<file path="src/rtl/arith_pkg.sv">
// Shared arithmetic-unit package: default operand width, divider FSM states,
// latency constant and the sign-handling helpers also used by the multiplier.
package arith_pkg;

  localparam int DEFAULT_WIDTH = 32;
  localparam int DIV_LATENCY   = DEFAULT_WIDTH + 2;

  typedef enum logic [1:0] {
    IDLE,
    CALC,
    FIX,
    DONE
  } div_state_t;

  // Two's-complement negate; the most negative value maps to itself.
  function automatic logic [DEFAULT_WIDTH-1:0] neg2c(input logic [DEFAULT_WIDTH-1:0] x);
    return ~x + DEFAULT_WIDTH'(1);
  endfunction

  // Unsigned magnitude of a signed operand; 0x80000000 stays 0x80000000,
  // which is correct once the result is read as unsigned.
  function automatic logic [DEFAULT_WIDTH-1:0] abs_mag(input logic [DEFAULT_WIDTH-1:0] x);
    return x[DEFAULT_WIDTH-1] ? neg2c(x) : x;
  endfunction

endpackage

</file>
<file path="src/rtl/shift_subtractor.sv">
// One restoring shift-subtract step: brings the next dividend bit into the
// partial remainder and subtracts the divisor magnitude if it fits.
module shift_subtractor #(
  parameter int WIDTH = 32
) (
  input  logic [WIDTH-1:0] i_rem,
  input  logic             i_bit,
  input  logic [WIDTH-1:0] i_dvs,
  output logic [WIDTH-1:0] o_rem,
  output logic             o_qBit
);

  logic [WIDTH:0] w_shift;
  logic [WIDTH:0] w_trial;

  assign w_shift = {i_rem, i_bit};
  assign w_trial = w_shift - {1'b0, i_dvs};

  // A clear top bit on the WIDTH+1-bit trial means the divisor fit, so keep
  // the difference; otherwise restore the shifted remainder.
  always_comb begin
    o_qBit = ~w_trial[WIDTH];
    o_rem  = w_trial[WIDTH] ? w_shift[WIDTH-1:0] : w_trial[WIDTH-1:0];
  end

endmodule

</file>
<file path="src/rtl/shift_divider.sv">
// Iterative signed divider, one quotient bit per clock, start/done handshake.
// Optional macro SHIFT_DIVIDER_FAST_ZERO_EN: a zero dividend with a non-zero
// divisor skips the iteration phase and finishes in the divide-by-zero time.
module shift_divider
  import arith_pkg::*;
#(
  parameter int WIDTH = DEFAULT_WIDTH
) (
  input  logic             clk,
  input  logic             rst,
  input  logic             start,
  input  logic [WIDTH-1:0] A,
  input  logic [WIDTH-1:0] B,
  output logic             busy,
  output logic             done,
  output logic [WIDTH-1:0] Q,
  output logic [WIDTH-1:0] R,
  output logic             div_by_zero
);

  localparam int CW = $clog2(WIDTH) + 1;

  div_state_t      r_state;
  logic [WIDTH-1:0] r_dvd;
  logic [WIDTH-1:0] r_rem;
  logic [WIDTH-1:0] r_dvs;
  logic [WIDTH-1:0] r_q;
  logic [WIDTH-1:0] r_r;
  logic [CW-1:0]    r_count;
  logic             r_negA;
  logic             r_negB;
  logic             r_zero;
  logic             r_busy;
  logic             r_done;
  logic             r_dbz;

  logic [WIDTH-1:0] w_newRem;
  logic             w_qBit;
  logic             w_skipCalc;

`ifdef SHIFT_DIVIDER_FAST_ZERO_EN
  assign w_skipCalc = (A == '0) || (B == '0);
`else
  assign w_skipCalc = (B == '0);
`endif

  // The dividend register doubles as the quotient: its MSB feeds the step and
  // the new quotient bit enters at the LSB.
  shift_subtractor #(.WIDTH(WIDTH)) u_step (
    .i_rem (r_rem),
    .i_bit (r_dvd[WIDTH-1]),
    .i_dvs (r_dvs),
    .o_rem (w_newRem),
    .o_qBit(w_qBit)
  );

  assign busy        = r_busy;
  assign done        = r_done;
  assign Q           = r_q;
  assign R           = r_r;
  assign div_by_zero = r_dbz;

  // Control FSM with registered outputs; the done pulse lags the DONE state by
  // one edge, and a start seen during that pulse is not accepted.
  always_ff @(posedge clk) begin
    if (rst) begin
      r_state <= IDLE;
      r_dvd   <= '0;
      r_rem   <= '0;
      r_dvs   <= '0;
      r_q     <= '0;
      r_r     <= '0;
      r_count <= '0;
      r_negA  <= 1'b0;
      r_negB  <= 1'b0;
      r_zero  <= 1'b0;
      r_busy  <= 1'b0;
      r_done  <= 1'b0;
      r_dbz   <= 1'b0;
    end else begin
      r_done <= 1'b0;
      case (r_state)
        IDLE: begin
          if (start && !r_done) begin
            r_negA  <= A[WIDTH-1];
            r_negB  <= B[WIDTH-1];
            r_dvd   <= abs_mag(A);
            r_dvs   <= abs_mag(B);
            r_rem   <= '0;
            r_count <= '0;
            r_zero  <= (B == '0);
            r_dbz   <= 1'b0;
            r_busy  <= 1'b1;
            r_state <= w_skipCalc ? FIX : CALC;
          end
        end
        CALC: begin
          r_rem   <= w_newRem;
          r_dvd   <= {r_dvd[WIDTH-2:0], w_qBit};
          r_count <= r_count + CW'(1);
          if (r_count == CW'(WIDTH - 1)) begin
            r_state <= FIX;
          end
        end
        FIX: begin
          if (r_zero) begin
            r_q   <= '1;
            r_r   <= r_negA ? neg2c(r_dvd) : r_dvd;
            r_dbz <= 1'b1;
          end else begin
            r_q <= (r_negA ^ r_negB) ? neg2c(r_dvd) : r_dvd;
            r_r <= r_negA ? neg2c(r_rem) : r_rem;
          end
          r_state <= DONE;
        end
        DONE: begin
          r_done  <= 1'b1;
          r_busy  <= 1'b0;
          r_state <= IDLE;
        end
        default: r_state <= IDLE;
      endcase
    end
  end

endmodule

</file>
<file path="config.mk">
export PLATFORM = asap7
export DESIGN_NAME = shift_divider
export DESIGN_NICKNAME = d
export VERILOG_FILES = /design/src/rtl/arith_pkg.sv /design/src/rtl/shift_subtractor.sv /design/src/rtl/shift_divider.sv
export SDC_FILE = /design/constraint.sdc
export NUM_CORES = 1
export LEC_CHECK = 0
export BUFFER_PORTS_ARGS = -buffer_cell BUFx2_ASAP7_75t_R
export CAP_MARGIN = 10
export CORE_UTILIZATION = 60
export CORNER = TC
export CTS_CLUSTER_DIAMETER = 15
export DETAILED_ROUTE_END_ITERATION = 6
export PLACE_DENSITY = 0.82
export SLEW_MARGIN = 10
export SYNTH_ARGS = -nofsm -noshare
export SYNTH_HDL_FRONTEND = slang
export SYNTH_SLANG_ARGS = --single-unit
</file>
<file path="constraint.sdc">
# times in ps, capacitances in fF
create_clock -name clk -period 880 [get_ports clk]
set_clock_uncertainty 10 [all_clocks]
set_input_delay 88 -clock clk [delete_from_list [all_inputs] [get_ports clk]]
set_output_delay 88 -clock clk [all_outputs]
set_load 2 [all_outputs]
</file>
==> run_results.csv, run 1 <==
group,metric,value,unit
worst_setup_path,r2r_end,"r_rem[13]",
route,route.m4.wl,487,um
power,p_clk_share,17.3,%
grt,grt_pass1_wl,6570,um
clocking,clk_latency,89,ps
logic_synthesis,ys_warn_count,1,
worst_setup_path,critPathArrivalTime,674,ps
power,intPower,0.000755,W
route,drt-initial-drc-count,408,
worst_setup_path,crit_fanout,30,
timing,rsz0062_at_grt,"false",
grt,grt_overflow_total,0,
timing,fin_crit_sh,68.6,%
placed_design,placedCellCount,1743,
final_layout,diodes,0,
worst_setup_path,r2r_start,"r_rem[0]",
clocking,clk_pin_slew,20,ps
clocking,root_buffer,"BUFx4",
logic_synthesis,synthCells,1583,
grt,grt_pass1_vias,12800,
worst_setup_path,required,950,ps
run_status,status,"completed",
final_layout,syn2layout_area_growth,5.74,%
logic_synthesis,synth_top_flop_cell,"DFFHQNx1",
route,detail_route.wl_per_cell,2.40,um
grt,grt_use_total,12.5,%
route,wl_m2,1570,um
floorplanning,fp.dieW,20.1,um
route,drc,0,
final_layout,design_area,208,um2
min_path,min_from,"A[30]",
route,drtAntennaViolNets,0,
floorplanning,ios,134,
route,viasPerCell,8.14,
logic_synthesis,ys_ff_latch,174,
logic_synthesis,yosys.area.top_type,"DFFHQNx1",
min_path,hp-class,"input pin to register",
route,m3_length,2090,um
timing,hold_viol,0,
floorplanning,dieArea,404,um2
placed_design,post_dp_cell_area,203,um2
placed_design,place_congestion,0.605,
power,peakVddDrop,2.44,mV
min_path,hold_depth,3,
worst_setup_path,crit_type,"register to register",
logic_synthesis,syn-cell-area,196,um2
logic_synthesis,post_synth_num_cell_types,36,
worst_setup_path,cp-start-kind,"register",
timing,timing.setup.tns,0,ps
floorplanning,rows,66,
worst_setup_path,ff2ff_path_depth,13,
timing,slew_violations,0,
logic_synthesis,synth.area.top_cells,"DFFHQNx1, XNOR2x2, AO21x1",
power,p_switching,0.000418,W
logic_synthesis,synthArstFlopShare,0,%
final_layout,stdcell_count,1773,
power,leakagePower,195,nW
power,power_density,5640,nW/um2
timing,fmax,1660,MHz
power,combinationalPowerShare,54.4,%
route,num_vias,14400,
clocking,cts_resized,0,
clocking,post-cts-setup-buffers,0,
clocking,htreeDepth,4,
power,switching_share,35.6,%
floorplanning,die_h,20.1,um
clocking,cts.hold.buffers_added,0,
worst_setup_path,reg2reg_slack,276,ps
power,seqPwrFrac,28.3,%
final_layout,nets,1698,
route,drt-pass1-iter-count,4,
worst_setup_path,critPathCaptureType,"register",
floorplanning,fp.coreArea,321,um2
clocking,clock_path_buffers,2,
job,drv_cap,0,
min_path,hold_end,"r_dvd[31]",
route,postRouteWirelength,4250,um
final_layout,fill_cells,1691,
logic_synthesis,yosysSeqAreaShare,25.8,%
placed_design,dpl.hpwl,3250,um
placed_design,port_buffers,133,
grt,grt_max_degree,98,
final_layout,drive_gt1_share,45.9,%
timing,min_period,604,ps
timing,setup-violations-final,0,
final_layout,utilization,64.6,%
clocking,cts_buffers,17,
timing,worst_pin_slew,232,ps
clocking,cts_tree,"done",
logic_synthesis,syn-num-nets,1651,
logic_synthesis,yosys.area.top_type_share,25.8,%
floorplanning,initial_utilization,61.1,%
logic_synthesis,postSynthAreaPerCell,0.124,um2
clocking,cts_sinks,174,
timing,slew_headroom,27.4,%
## per-layer routing
layer	part of all wire [%]	GRT usage, %	up-vias
M4	11	3.82	92
M1	-	-	5573
M3	49	25.2	925
M7	0	0	-
M6	0	0	0
M5	2.5	2.70	0
M2	37	29.2	7851
## how the worst max path moves through the flow
stage | from | endpoint | slack (ps)
after floorplan | B[4] | r_state[1] | 329
after global placement | B[3] | r_state[1] | 281
after detailed placement | B[3] | r_state[1] | 278
after CTS | r_rem[0] | r_rem[12] | 284
after global routing | r_rem[0] | r_rem[13] | 263
final | r_rem[0] | r_rem[13] | 276
## registers in the layout, summed over array words and instances, names as in the netlist, 2 cells and up
signal	count
Q	32
R	32
r_dvd	32
r_dvs	32
r_rem	32
r_count	6
r_state	2
## cell type report
class | count | area [um2] | area share [%]
repair buffers | 143 | 10.6 | 5.09
clock buffers | 23 | 4.62 | 2.22
well taps | 132 | 3.85 | 1.85
flip-flops and latches | 174 | 50.8 | 24.4
inverters | 155 | 6.79 | 3.27
clock inverters | 7 | 0.598 | 0.288
multi-input cells | 1139 | 131 | 62.8
## worst max-delay path, cell delays in order (launching register included)
cell,delay [ps]
DFFHQNx1,77
INVx1,35
FAx1,40
INVx1,22
OA211x2,45
OA31x2,26
OR2x2,33
AOI211x1,39
OR3x1,26
AO221x1,64
BUFx3,61
AND3x1,41
XNOR2x2,35
AO32x1,29
## cells by family (layout without fill, tap and decap cells)
logic type	Yosys count	count (layout)	share of synthesized area, %
AOI/OAI and AO/OA	466	466	27.3
xor gates and xnor gates	221	221	18.0
adders and majority gates	15	15	1.04
buffers and inverters	270	328	7.72
DFF	174	174	25.8
and+or+nand+nor	437	437	20.0
## power by group through the flow
stage / combinational [W] / clock (W) / sequential, W
2_1_floorplan: 0.000593 / 0 / 0.000314
3_3_place_gp: 0.000626 / 0 / 0.000339
3_5_place_dp: 0.000633 / 0 / 0.000339
4_1_cts: 0.000635 / 0.000203 / 0.000331
5_1_grt: 0.000661 / 0.000209 / 0.000334
6_report: 0.000638 / 0.000202 / 0.000332
## cell usage in the layout, fill, tap and decap left out, types with 6 or more instances in the layout
cell type,n
OR3x1,45
AND2x2,108
DFFHQNx1,173
INVx1,154
AO22x1,7
MAJx2,14
XNOR2x2,173
AND5x1,7
OA211x2,80
AND3x1,54
BUFx2,135
XOR2x2,48
OAI22x1,20
AO21x1,140
AND4x1,14
OA31x2,6
OA21x2,80
NAND2x1,82
OR4x1,20
AOI21x1,11
OR5x1,8
AO221x1,46
AOI211x1,15
NOR2x1,38
AO32x1,29
BUFx10,16
OR2x2,58
OAI21x1,17
BUFx3,10
## metrics by stage
stage	total power (W)	hold WS (ps)	worst slack (ps)
floorplan	0.000907	46.4	329
global placement	0.000965	48.3	281
detailed placement	0.000972	47.9	278
CTS	0.00117	18.0	284
global route	0.00120	18.8	263
finish	0.00117	21.7	276
## synth_stat cells (6+ instances only)
cell type  count
OAI22x1       20
XOR2x2        48
AND5x1         7
AO22x1         7
AND3x1        54
AO32x1        29
AO221x1       46
MAJx2         14
DFFHQNx1     174
BUFx2        115
AND4x1        14
NAND2x1       82
AND2x2       108
OA211x2       80
NOR2x1        38
AOI211x1      15
OA21x2        80
OR3x1         45
OR5x1          8
OR2x2         58
AO21x1       140
OR4x1         20
XNOR2x2      173
AOI21x1       11
OAI21x1       17
OA31x2         6
INVx1        155
No activity file was read; power rests on OpenSTA's default activity.
==> inputs of run 2 (changes only) <==
CORE_UTILIZATION = 55   (was 60)
PLACE_DENSITY = 0.79   (was 0.82)
clock period = 550 ps   (was 880 ps; I/O delays follow)
==> run 2 against run 1 <==
Register-to-register slack worse by 240 ps. Cell count grew 2.5%. Via count increased by 0.74%. Sequential share of layout area decreased by 0.48 points. Worst hold slack got worse by 17 ps. Die area increased by 8.2%. Highest routed layer unchanged. Flip-flop and latch count stayed put. Largest power group unchanged. First-iteration DRC count fell by 13%. Non-clock buffer count grew 36.
==> run_results.csv, run 2 (synthesis results as in run 1) <==
group,metric,value,unit
clocking,cts_sinks,174,
worst_setup_path,critPathLaunch,"r_dvs[0]",
timing,rsz0062_at_grt,"false",
timing,fin_crit_sh,93.2,%
floorplanning,fp.dieW,20.9,um
route,drtAntennaViolNets,0,
power,power_density,9010,nW/um2
timing,timing.setup.tns,0,ps
worst_setup_path,cpPeakStageDelay,49,ps
timing,hold_slack,4.56,ps
route,drt-pass1-iter-count,4,
final_layout,drive_gt1_share,47.2,%
clocking,cts_buffers,17,
clocking,cts_resized,0,
route,num_vias,14500,
floorplanning,fp.coreArea,351,um2
worst_setup_path,critPathMostFrequentCell,"INVx1",
placed_design,place_congestion,0.609,
grt,grt_use_total,11.9,%
placed_design,port_buffers,133,
timing,hold_viol,0,
timing,fin_ws,37.7,ps
timing,worst_pin_slew,239,ps
floorplanning,ios,134,
route,viasPerCell,8.01,
worst_setup_path,ff2ff_path_depth,14,
timing,min_period,512,ps
worst_setup_path,cp_top_family,"compound AO/OA/AOI/OAI gates",
min_path,hp-class,"input pin to register",
timing,slew_violations,0,
placed_design,placedCellCount,1776,
floorplanning,die_h,20.9,um
floorplanning,initial_utilization,56.0,%
min_path,hold_depth,4,
timing,setup-violations-final,0,
grt,grt_pass1_vias,12900,
placed_design,post_dp_cell_area,205,um2
timing,slew_headroom,25.3,%
worst_setup_path,required,622,ps
clocking,root_buffer,"BUFx4",
final_layout,final_cell_mix,"DFFHQNx1, XNOR2x2, INVx1, BUFx2, AO21x1",
route,drc,0,
grt,grt_max_degree,61,
worst_setup_path,critPathCaptureType,"register",
route,postRouteWirelength,4350,um
worst_setup_path,slowest_stage,"DFFHQNx1",
final_layout,diodes,0,
worst_setup_path,crit_path_cell_trace,"INVx1, NAND2x1, FAx1, INVx1, OA211x2, OA31x2, OR2x2, AOI211x1, OR3x1, AO221x1, BUFx6f, AND3x1, XNOR2x2, AO32x1",
clocking,cts.hold.buffers_added,8,
min_path,min_from,"A[30]",
clocking,post-cts-setup-buffers,0,
floorplanning,dieArea,437,um2
worst_setup_path,cp-start-kind,"register",
power,leakagePower,202,nW
placed_design,dp_slack,22.4,ps
run_status,status,"completed",
worst_setup_path,crit_type,"register to register",
worst_setup_path,crit_fanout,26,
timing,fmax,1950,MHz
final_layout,syn2layout_area_growth,7.87,%
grt,grt_overflow_total,0,
job,drv_cap,0,
floorplanning,rows,69,
min_path,hold_end,"r_dvd[31]",
final_layout,fill_cells,1816,
placed_design,dpl.hpwl,3370,um
worst_setup_path,reg2reg_slack,38,ps
grt,grt_pass1_wl,6670,um
worst_setup_path,critPathArrivalTime,585,ps
worst_setup_path,r2r_start,"r_dvs[0]",
clocking,clk_latency,90,ps
clocking,clk_pin_slew,18,ps
clocking,cts_tree,"done",
worst_setup_path,cp.buffers_inverters,3,
route,detail_route.wl_per_cell,2.39,um
route,drt-initial-drc-count,357,
clocking,htreeDepth,4,
clocking,clock_path_buffers,2,
final_layout,stdcell_count,1817,
final_layout,nets,1734,
power,peakVddDrop,3.94,mV
worst_setup_path,r2r_end,"r_rem[12]",
final_layout,design_area,212,um2
-- run 2: changes by cell type in the layout (fill, tap and decap cells not counted), sizes merged --
cell / previous run / this run
BUF: 166 / 203
CKINVDC: 0 / 2
INV: 162 / 161
-- run 2: worst max path at each step --
stage	to	slack [ps]	cells past startpoint
2_1_floorplan	r_state[1]	32	10
3_3_place_gp	r_state[1]	24	11
3_5_place_dp	r_state[1]	22	11
4_1_cts	r_rem[12]	43	14
5_1_grt	r_rem[12]	20	14
6_report	r_rem[12]	38	14
-- run 2: power breakdown --
part           internal, W  leakage (nW)  switching, W
sequential        0.000453          38.8     0.0000644
clock             0.000190          8.12      0.000153
combinational     0.000587           155      0.000463
-- run 2: worst min-delay path, delay by kind of cell --
| family | cells | cell delay [ps] |
|---|---|---|
| and+or+nand+nor | 1 | 21 |
| buffers and inverters | 2 | 31 |
| AOI/OAI and AO/OA | 1 | 10 |
-- run 2: cell type report --
type	instances	area, um2	share of cell area [%]
inverter	155	6.79	3.21
sequential	174	50.8	23.9
tap	138	4.02	1.90
clock buffer	24	4.83	2.28
timing repair buffer	179	13.8	6.49
multi-input combinational	1139	131	61.6
clock inverter	8	1.21	0.571
-- run 2: per-layer routing --
layer / wire length [um] / track usage, % / up-vias / share of wire, %
M1: - / - / 5647 / -
M6: 0 / 0 / 0 / 0
M4: 439 / 2.71 / 99 / 10
M5: 99 / 2.67 / 0 / 2.3
M3: 2150 / 24.2 / 883 / 49
M7: 0 / 0 / - / 0
M2: 1660 / 28.0 / 7919 / 38
-- run 2: through the flow --
step | utilization, % | total power (W)
finish | 60.4 | 0.00191
global route | 60.4 | 0.00196
CTS | 60.3 | 0.00190
detailed placement | 58.5 | 0.00157
global placement | 58.5 | 0.00156
floorplan | - | 0.00145
